### src/rtl/priority_encoder.sv
// rtl/priority_encoder.sv - 8-to-3 priority encoder with enable, group select, cascade enable out and optional output register
module priority_encoder #(
    parameter bit OUT_REG = 1'b1
) (
    input  logic clk,
    input  logic rst,
    input  logic ei,
    input  logic p0,
    input  logic p1,
    input  logic p2,
    input  logic p3,
    input  logic p4,
    input  logic p5,
    input  logic p6,
    input  logic p7,
    output logic z1,
    output logic z2,
    output logic z4,
    output logic gs,
    output logic eo
);

    logic [7:0] req;
    logic [2:0] enc_idx;
    logic       enc_any;
    logic [2:0] nxt_idx;
    logic       nxt_gs;
    logic       nxt_eo;

    assign req = {p7, p6, p5, p4, p3, p2, p1, p0};

    // Highest-numbered active request wins; the casez order masks every lower request
    always_comb begin
        enc_idx = 3'd0;
        enc_any = 1'b1;
        casez (req)
            8'b1???_????: enc_idx = 3'd7;
            8'b01??_????: enc_idx = 3'd6;
            8'b001?_????: enc_idx = 3'd5;
            8'b0001_????: enc_idx = 3'd4;
            8'b0000_1???: enc_idx = 3'd3;
            8'b0000_01??: enc_idx = 3'd2;
            8'b0000_001?: enc_idx = 3'd1;
            8'b0000_0001: enc_idx = 3'd0;
            default:      enc_any = 1'b0;
        endcase
    end

    // Disabled encoder drives all zeros; gs and eo are mutually exclusive by construction
    always_comb begin
        nxt_idx = (ei && enc_any) ? enc_idx : 3'd0;
        nxt_gs  = ei & enc_any;
        nxt_eo  = ei & ~enc_any;
    end

    generate
        if (OUT_REG) begin : g_reg
            // Capture the encoding each rising edge; reset clears the result without waiting for clk
            always_ff @(posedge clk or negedge rst) begin
                if (!rst) begin
                    z1 <= 1'b0;
                    z2 <= 1'b0;
                    z4 <= 1'b0;
                    gs <= 1'b0;
                    eo <= 1'b0;
                end else begin
                    z1 <= nxt_idx[0];
                    z2 <= nxt_idx[1];
                    z4 <= nxt_idx[2];
                    gs <= nxt_gs;
                    eo <= nxt_eo;
                end
            end
        end else begin : g_comb
            // Clock and reset play no part in the combinational build
            logic unused_clk_rst;
            assign unused_clk_rst = clk ^ rst;
            assign z1 = nxt_idx[0];
            assign z2 = nxt_idx[1];
            assign z4 = nxt_idx[2];
            assign gs = nxt_gs;
            assign eo = nxt_eo;
        end
    endgenerate

endmodule

### config.mk
export PLATFORM = asap7
export DESIGN_NAME = priority_encoder
export DESIGN_NICKNAME = d
export VERILOG_FILES = /design/src/rtl/priority_encoder.sv
export SDC_FILE = /design/constraint.sdc
export NUM_CORES = 1
export LEC_CHECK = 0
export BUFFER_PORTS_ARGS = -buffer_cell BUFx2_ASAP7_75t_R
export CORE_AREA = 1 1 5.1 5.3
export CORNER = BC
export CTS_CLUSTER_DIAMETER = 25
export DETAILED_ROUTE_END_ITERATION = 7
export DIE_AREA = 0 0 6.1 6.3
export GPL_TIMING_DRIVEN = 0
export PLACE_DENSITY_LB_ADDON = 0.1
export SETUP_SLACK_MARGIN = 40.0
export SYNTH_ARGS = -nofsm -noshare
export SYNTH_HDL_FRONTEND = slang
export SYNTH_SLANG_ARGS = --single-unit
### constraint.sdc
# times in ps, capacitances in fF
create_clock -name clk -period 115 [get_ports clk]
set_input_delay 23 -clock clk [delete_from_list [all_inputs] [get_ports clk]]
set_output_delay 23 -clock clk [all_outputs]
set_load 0.5 [all_outputs]
==> report_table.html, run 1 <==
<table>
<tr><th>Metric</th><th>Value</th></tr>
<tr><th colspan="2">Run status</th></tr>
<tr><td>Result of the run</td><td>completed</td></tr>
<tr><th colspan="2">Floorplanning</th></tr>
<tr><td>Core region area</td><td>16.4 µm²</td></tr>
<tr><td>Area of the die</td><td>38.4 µm²</td></tr>
<tr><td>Top-level I/O count</td><td>16</td></tr>
<tr><td>Die height</td><td>6.30 µm</td></tr>
<tr><td>Number of rows in the core area</td><td>15</td></tr>
<tr><td>Horizontal die dimension</td><td>6.10 µm</td></tr>
<tr><td>Starting density of the core</td><td>23.6%</td></tr>
<tr><th colspan="2">Drt</th></tr>
<tr><td>Average vias per placed instance</td><td>3.71</td></tr>
<tr><td>Pre-Repair DR Iteration Count</td><td>2</td></tr>
<tr><td>1st-iter DRT viols</td><td>1</td></tr>
<tr><td>Routed length per instance</td><td>0.872 µm</td></tr>
<tr><td>DR vias</td><td>319</td></tr>
<tr><td>Remaining number of nets flagged by the antenna check after routing</td><td>0</td></tr>
<tr><td>Drt drc</td><td>0</td></tr>
<tr><td>Routed Wire Length</td><td>75 µm</td></tr>
<tr><th colspan="2">Setup path</th></tr>
<tr><td>Data arrival time of the critical path</td><td>85 ps</td></tr>
<tr><td>Critical path's top delay family</td><td>flip-flops</td></tr>
<tr><td>Worst endpoint required time</td><td>92 ps</td></tr>
<tr><td>Buffering stage count on the worst path with inverters included</td><td>2</td></tr>
<tr><td>Kind of critical path</td><td>reg2out</td></tr>
<tr><td>Crit path largest cell delay</td><td>38 ps</td></tr>
<tr><td>Crit path capture type</td><td>primary output</td></tr>
<tr><td>Nature of the critical path startpoint</td><td>flip-flop</td></tr>
<tr><td>Cell-by-cell listing of the critical path</td><td>INVx1 &gt; BUFx3</td></tr>
<tr><td>Crit-path slowest cell</td><td>DFFASRHQNx1</td></tr>
<tr><td>Maximum fanout along the worst path</td><td>1</td></tr>
<tr><th colspan="2">Global route</th></tr>
<tr><td>Global-route usage over all layers</td><td>2.91%</td></tr>
<tr><td>Global route overflow</td><td>0</td></tr>
<tr><td>Pin count of the biggest net entering global routing</td><td>6</td></tr>
<tr><td>Global-route wire length before repair</td><td>131 µm</td></tr>
<tr><td>Number of global-route vias before repair</td><td>354</td></tr>
<tr><th colspan="2">Yosys</th></tr>
<tr><td>Post-synthesis adder-cell area fraction</td><td>0%</td></tr>
<tr><td>Share of the yosys chip area belonging to registers</td><td>49.1%</td></tr>
<tr><td>Combinational family with the most area after synthesis</td><td>simple AND/OR/NAND/NOR gates</td></tr>
<tr><td>Synthesized instance count</td><td>30</td></tr>
<tr><td>Post-synthesis share of cell area spent on and, or, nand and nor gates</td><td>23.8%</td></tr>
<tr><td>Count of synthesis-stage warnings from yosys</td><td>1</td></tr>
<tr><td>Distinct cell type count after synthesis</td><td>13</td></tr>
<tr><td>Complex-gate fraction of the synthesized area</td><td>15.8%</td></tr>
<tr><td>Synthesized flop and latch total</td><td>5</td></tr>
<tr><td>Cell area after synthesis</td><td>3.86 µm²</td></tr>
<tr><td>Synthesized area per cell</td><td>0.129 µm²</td></tr>
<tr><td>Share of the synthesized netlist area taken by xor and xnor gates</td><td>0%</td></tr>
<tr><th colspan="2">Pwr</th></tr>
<tr><td>Worst voltage drop across the vdd grid</td><td>3.96 mV</td></tr>
<tr><td>PwrDens</td><td>22900 mW/mm²</td></tr>
<tr><td>Leakage</td><td>3.66 nW</td></tr>
<tr><td>Overall power after layout</td><td>0.168 mW</td></tr>
<tr><th colspan="2">Timing</th></tr>
<tr><td>Final worst path period share</td><td>93.9%</td></tr>
<tr><td>Number of pins with negative max-slew slack in the final report</td><td>0</td></tr>
<tr><td>Unrepaired setup endpoints after global routing</td><td>yes</td></tr>
<tr><td>Final TNS setup</td><td>0 ps</td></tr>
<tr><td>Actual transition at the worst max-transition pin</td><td>17.1 ps</td></tr>
<tr><td>Time the final worst path needs with I/O delays and setup</td><td>108 ps</td></tr>
<tr><td>Maximum clock frequency</td><td>9260 MHz</td></tr>
<tr><td>Final hold viol count</td><td>0</td></tr>
<tr><td>Count of final setup violators</td><td>0</td></tr>
<tr><td>Max-Slew Margin vs Limit</td><td>94.7%</td></tr>
<tr><th colspan="2">Min path</th></tr>
<tr><td>Min-delay worst type</td><td>in2async</td></tr>
<tr><th colspan="2">Final layout</th></tr>
<tr><td>Final-stage net count</td><td>68</td></tr>
<tr><td>Antenna diode count</td><td>0</td></tr>
<tr><td>Commonest cells after routing, fill and taps aside</td><td>INVx1, BUFx3, BUFx2</td></tr>
<tr><td>Most common cell after layout, fill and taps aside</td><td>INVx1</td></tr>
<tr><td>Synthesis-to-layout area growth</td><td>89.4%</td></tr>
<tr><td>Design Area, Final</td><td>7.32 µm²</td></tr>
<tr><td>Finished Core Util</td><td>44.6%</td></tr>
<tr><td>Ratio of cells with drive above 1 in the final layout</td><td>50.0%</td></tr>
<tr><td>Number of fill cells</td><td>95</td></tr>
<tr><th colspan="2">Job</th></tr>
<tr><td>Maximum Capacitance Violations</td><td>0</td></tr>
<tr><th colspan="2">Clock network</th></tr>
<tr><td>CTS root buf</td><td>BUFx2</td></tr>
<tr><td>Clock tree from TritonCTS</td><td>built</td></tr>
<tr><td>Number of levels the H-tree was split into</td><td>1</td></tr>
<tr><td>Cts bufs inserted</td><td>3</td></tr>
<tr><td>Clock Sinks</td><td>5</td></tr>
<tr><td>Maximum clock path buffer count</td><td>2</td></tr>
<tr><td>Reg clk slew, reported paths</td><td>9 ps</td></tr>
<tr><th colspan="2">Placed design</th></tr>
<tr><td>Detailed Place HPWL</td><td>68.2 µm</td></tr>
<tr><td>Final Wtd Congestion</td><td>0.459</td></tr>
<tr><td>DP Area</td><td>6.01 µm²</td></tr>
<tr><td>Number of buffers inserted by port buffering</td><td>15</td></tr>
</table>
power by group:
part / leakage [nW] / switching (mW) / internal, mW / total (mW)
sequential: 0.566 / 0.000986 / 0.0514 / 0.0523
combinational: 2.92 / 0.0149 / 0.0291 / 0.0440
clock: 0.174 / 0.0259 / 0.0455 / 0.0714
total: 3.66 / 0.0418 / 0.126 / 0.168
registers in the layout (all words and copies together), names as in the netlist:
name / count
z4: 1
z2: 1
gs: 1
z1: 1
eo: 1
kinds of logic after synthesis:
logic type	count (synthesis)
simple gates	10
buf+inv	9
other cells	1
compound gates	5
flops	5
synth_stat cells:
| cell type | count | area share (%) |
|---|---|---|
| AO21x1 | 1 | 2.3 |
| OA21x2 | 3 | 7.9 |
| OR3x1 | 1 | 2.3 |
| NOR2x1 | 2 | 4.5 |
| AND3x1 | 2 | 4.5 |
| OR2x2 | 1 | 2.3 |
| AND4x1 | 1 | 2.6 |
| AND2x2 | 1 | 2.3 |
| OR4x1 | 2 | 5.3 |
| OA31x2 | 1 | 5.7 |
| INVx1 | 9 | 10 |
| DFFASRHQNx1 | 5 | 49 |
| TIEHIx1 | 1 | 1.1 |
layer usage:
layer	vias to the layer above	global-route usage (%)	routed length, µm
M1	141	-	-
M2	156	3.40	18
M3	18	5.29	37
M4	4	2.41	14
M5	0	3.48	5
M6	0	0	0
M7	-	0	0
worst max-delay path by stage:
stage / start / endpoint / slack, ps / cells after the start
after floorplan: p5 / z1$_DFF_PN0_ / 21 / 3
final: z1$_DFF_PN0_ / z1 / 7 / 2
after CTS: z1$_DFF_PN0_ / z1 / 7 / 2
after global placement: p5 / z1$_DFF_PN0_ / 2 / 4
after detailed placement: p5 / z1$_DFF_PN0_ / 2 / 4
after global routing: z1$_DFF_PN0_ / z1 / 2 / 2
area by class of cell:
class	instances	area (µm²)	area share, %
tie	5	0.219	2.99
tap	30	0.875	12.0
sequential	5	1.90	25.9
timing repair buffer	18	2.11	28.9
clock buffer	4	0.292	3.98
multi-input combinational	15	1.53	20.9
inverter	9	0.394	5.38
stage by stage:
| stage | hold WS, ps | instances | setup WS, ps |
|---|---|---|---|
| finish | 2.69 | 86 | 7.01 |
| global route | 1.49 | 86 | 2.22 |
| CTS | 2.86 | 85 | 6.81 |
| detailed placement | 23.5 | 79 | 1.61 |
| global placement | 22.9 | 79 | 1.90 |
| floorplan | 6.10 | 34 | 20.7 |
timing repair:
action	in CTS	in global routing
hold buffers	1	0
setup buffers	1	1
endpoints found under the hold margin	5	0
setup endpoints to repair	8	8
pin swaps	4	3
resized for setup	19	8
No activity file was read; power rests on OpenSTA's default activity.
==> run 2: changes to the inputs <==
GPL_ROUTABILITY_DRIVEN = 0   (was default)
PLACE_DENSITY = 0.49   (was default)
PLACE_DENSITY_LB_ADDON = default   (was 0.1)
RECOVER_POWER = 100   (was default)
==> run 2 against run 1 <==
  * Sequential cell count did not move
  * Utilization fell by 1.2 points
  * Worst hold slack improved by 0.22 ps
  * Largest cell class unchanged
  * Die area did not move
==> report_table.html, run 2 (synthesis gave the netlist of run 1 again) <==
<table>
<tr><th>Metric</th><th>Value</th></tr>
<tr><th colspan="2">Timing</th></tr>
<tr><td>Final hold viol count</td><td>0 (unchanged)</td></tr>
<tr><td>Number of pins with negative max-slew slack in the final report</td><td>0 (unchanged)</td></tr>
<tr><td>Worst hold slack</td><td>2.90 ps (was 2.69 ps)</td></tr>
<tr><td>Maximum clock frequency</td><td>9470 MHz (was 9260 MHz)</td></tr>
<tr><td>Time the final worst path needs with I/O delays and setup</td><td>106 ps (was 108 ps)</td></tr>
<tr><td>Final TNS setup</td><td>0 ps (unchanged)</td></tr>
<tr><td>Unrepaired setup endpoints after global routing</td><td>yes (unchanged)</td></tr>
<tr><td>Final worst path period share</td><td>91.8% (was 93.9%)</td></tr>
<tr><td>Count of final setup violators</td><td>0 (unchanged)</td></tr>
<tr><td>Max-Slew Margin vs Limit</td><td>94.8% (was 94.7%)</td></tr>
<tr><td>Actual transition at the worst max-transition pin</td><td>16.7 ps (was 17.1 ps)</td></tr>
<tr><th colspan="2">Setup path</th></tr>
<tr><td>Maximum fanout along the worst path</td><td>1 (unchanged)</td></tr>
<tr><td>Worst endpoint required time</td><td>92 ps (about the same)</td></tr>
<tr><td>Crit-path slowest cell</td><td>DFFASRHQNx1 (unchanged)</td></tr>
<tr><td>Kind of critical path</td><td>reg2out (unchanged)</td></tr>
<tr><td>Nature of the critical path startpoint</td><td>flip-flop (unchanged)</td></tr>
<tr><td>Crit path capture type</td><td>primary output (unchanged)</td></tr>
<tr><td>Cell-by-cell listing of the critical path</td><td>INVx1 &gt; BUFx3 (unchanged)</td></tr>
<tr><td>Data arrival time of the critical path</td><td>83 ps (was 85 ps)</td></tr>
<tr><td>Crit path largest cell delay</td><td>38 ps (about the same)</td></tr>
<tr><th colspan="2">Floorplanning</th></tr>
<tr><td>Starting density of the core</td><td>23.6% (unchanged)</td></tr>
<tr><td>Core region area</td><td>16.4 µm² (unchanged)</td></tr>
<tr><td>Number of rows in the core area</td><td>15 (unchanged)</td></tr>
<tr><td>Horizontal die dimension</td><td>6.10 µm (unchanged)</td></tr>
<tr><td>Top-level I/O count</td><td>16 (unchanged)</td></tr>
<tr><td>Area of the die</td><td>38.4 µm² (unchanged)</td></tr>
<tr><td>Die height</td><td>6.30 µm (unchanged)</td></tr>
<tr><th colspan="2">Drt</th></tr>
<tr><td>Pre-Repair DR Iteration Count</td><td>1 (was 2)</td></tr>
<tr><td>M3 layer wire length in the routed design</td><td>30 µm (was 37 µm)</td></tr>
<tr><td>Drt drc</td><td>0 (unchanged)</td></tr>
<tr><td>1st-iter DRT viols</td><td>0 (was 1)</td></tr>
<tr><td>Routed Wire Length</td><td>68 µm (was 75 µm)</td></tr>
<tr><td>DR vias</td><td>300 (was 319)</td></tr>
<tr><td>Remaining number of nets flagged by the antenna check after routing</td><td>0 (unchanged)</td></tr>
<tr><td>Average vias per placed instance</td><td>3.53 (was 3.71)</td></tr>
<tr><td>Routed length per instance</td><td>0.800 µm (was 0.872 µm)</td></tr>
<tr><td>Total length of routed M4 wires</td><td>13 µm (was 14 µm)</td></tr>
<tr><td>Wire length the detailed router placed on M2</td><td>20 µm (was 18 µm)</td></tr>
<tr><th colspan="2">Final layout</th></tr>
<tr><td>Non-filler instance count after layout</td><td>85 (was 86)</td></tr>
<tr><td>Commonest cells after routing, fill and taps aside</td><td>INVx1, BUFx2, BUFx3 (was INVx1, BUFx3, BUFx2)</td></tr>
<tr><td>Synthesis-to-layout area growth</td><td>84.1% (was 89.4%)</td></tr>
<tr><td>Ratio of cells with drive above 1 in the final layout</td><td>49.1% (was 50.0%)</td></tr>
<tr><td>Antenna diode count</td><td>0 (unchanged)</td></tr>
<tr><td>Final-stage net count</td><td>67 (was 68)</td></tr>
<tr><th colspan="2">Pwr</th></tr>
<tr><td>Leakage</td><td>3.46 nW (was 3.66 nW)</td></tr>
<tr><td>PwrDens</td><td>23100 mW/mm² (was 22900 mW/mm²)</td></tr>
<tr><td>Overall power after layout</td><td>0.165 mW (was 0.168 mW)</td></tr>
<tr><td>Worst voltage drop across the vdd grid</td><td>4.02 mV (was 3.96 mV)</td></tr>
<tr><th colspan="2">Clock network</th></tr>
<tr><td>CTS root buf</td><td>BUFx2 (unchanged)</td></tr>
<tr><td>Cts bufs inserted</td><td>3 (unchanged)</td></tr>
<tr><td>Number of levels the H-tree was split into</td><td>1 (unchanged)</td></tr>
<tr><td>Reg clk slew, reported paths</td><td>9 ps (about the same)</td></tr>
<tr><td>Clock tree from TritonCTS</td><td>built (unchanged)</td></tr>
<tr><td>Maximum clock path buffer count</td><td>2 (unchanged)</td></tr>
<tr><td>Clock Sinks</td><td>5 (unchanged)</td></tr>
<tr><th colspan="2">Global route</th></tr>
<tr><td>Global-route usage over all layers</td><td>2.60% (was 2.91%)</td></tr>
<tr><td>Global-route wire length before repair</td><td>124 µm (was 131 µm)</td></tr>
<tr><td>Global route overflow</td><td>0 (unchanged)</td></tr>
<tr><td>Pin count of the biggest net entering global routing</td><td>6 (unchanged)</td></tr>
<tr><td>Number of global-route vias before repair</td><td>328 (was 354)</td></tr>
<tr><th colspan="2">Placed design</th></tr>
<tr><td>Instance count after placement with tap cells included</td><td>79 (unchanged)</td></tr>
<tr><td>Number of buffers inserted by port buffering</td><td>15 (unchanged)</td></tr>
<tr><td>Detailed Place HPWL</td><td>59.2 µm (was 68.2 µm)</td></tr>
<tr><th colspan="2">Run status</th></tr>
<tr><td>Result of the run</td><td>completed (unchanged)</td></tr>
<tr><th colspan="2">Job</th></tr>
<tr><td>Maximum Capacitance Violations</td><td>0 (unchanged)</td></tr>
<tr><th colspan="2">Min path</th></tr>
<tr><td>Min-delay worst type</td><td>in2async (unchanged)</td></tr>
</table>
-- run 2: cell types whose count changed in the layout (fill, tap and decap cells not counted), sizes merged --
cell  delta
BUF      -1
-- run 2: how the worst max path moves through the flow --
stage	start	endpoint	slack, ps	depth (start not counted)
6_report	eo$_DFF_PN0_	eo	9	2
5_1_grt	z1$_DFF_PN0_	z1	6	2
4_1_cts	gs$_DFF_PN0_	gs	9	2
3_5_place_dp	p5	z1$_DFF_PN0_	2	4
3_3_place_gp	p5	z1$_DFF_PN0_	1	4
2_1_floorplan	p5	z1$_DFF_PN0_	21	3
-- run 2: stage by stage --
stage | utilization (%) | worst slack, ps | instance area, µm²
3_3_place_gp | 36.6 | 1.12 | 6.01
5_1_grt | 43.4 | 5.69 | 7.12
2_1_floorplan | - | 20.7 | 4.04
4_1_cts | 42.4 | 8.95 | 6.95
3_5_place_dp | 36.6 | 1.83 | 6.01
6_report | 43.4 | 9.38 | 7.12
-- run 2: critical path, delay by kind of cell (launching register included) --
kind	cells	cell delay, ps
buf+inv	2	19
flops	1	38
-- run 2: power by group --
part / total [mW] / internal (mW) / switching [mW]
registers: 0.0523 / 0.0514 / 0.000900
logic: 0.0413 / 0.0268 / 0.0145
clock network: 0.0711 / 0.0455 / 0.0256
total: 0.165 / 0.124 / 0.0410
-- run 2: what timing repair did --
action	4_1_cts	5_1_grt
resized for setup	20	5
pin swaps	4	3
hold endpoints to repair	5	0
setup endpoints to repair	8	8
setup buffers	1	0
hold buffers	1	0
-- run 2: cell type report --
class | count | area, µm²
Fill cell | 98 | 9.29
Timing Repair Buffer | 17 | 1.91
Sequential cell | 5 | 1.90
Multi-Input combinational cell | 15 | 1.53
Tap cell | 30 | 0.875
Inverter | 9 | 0.394
Clock buffer | 4 | 0.292
Tie cell | 5 | 0.219
-- run 2: metal layers --
layer	global-route usage, %	part of all wire [%]	vias to the layer above
M5	2.61	4.4	0
M6	0	0	0
M4	1.95	19	6
M3	4.31	44	18
M2	4.23	29	136
M1	-	-	140
M7	0	0	-
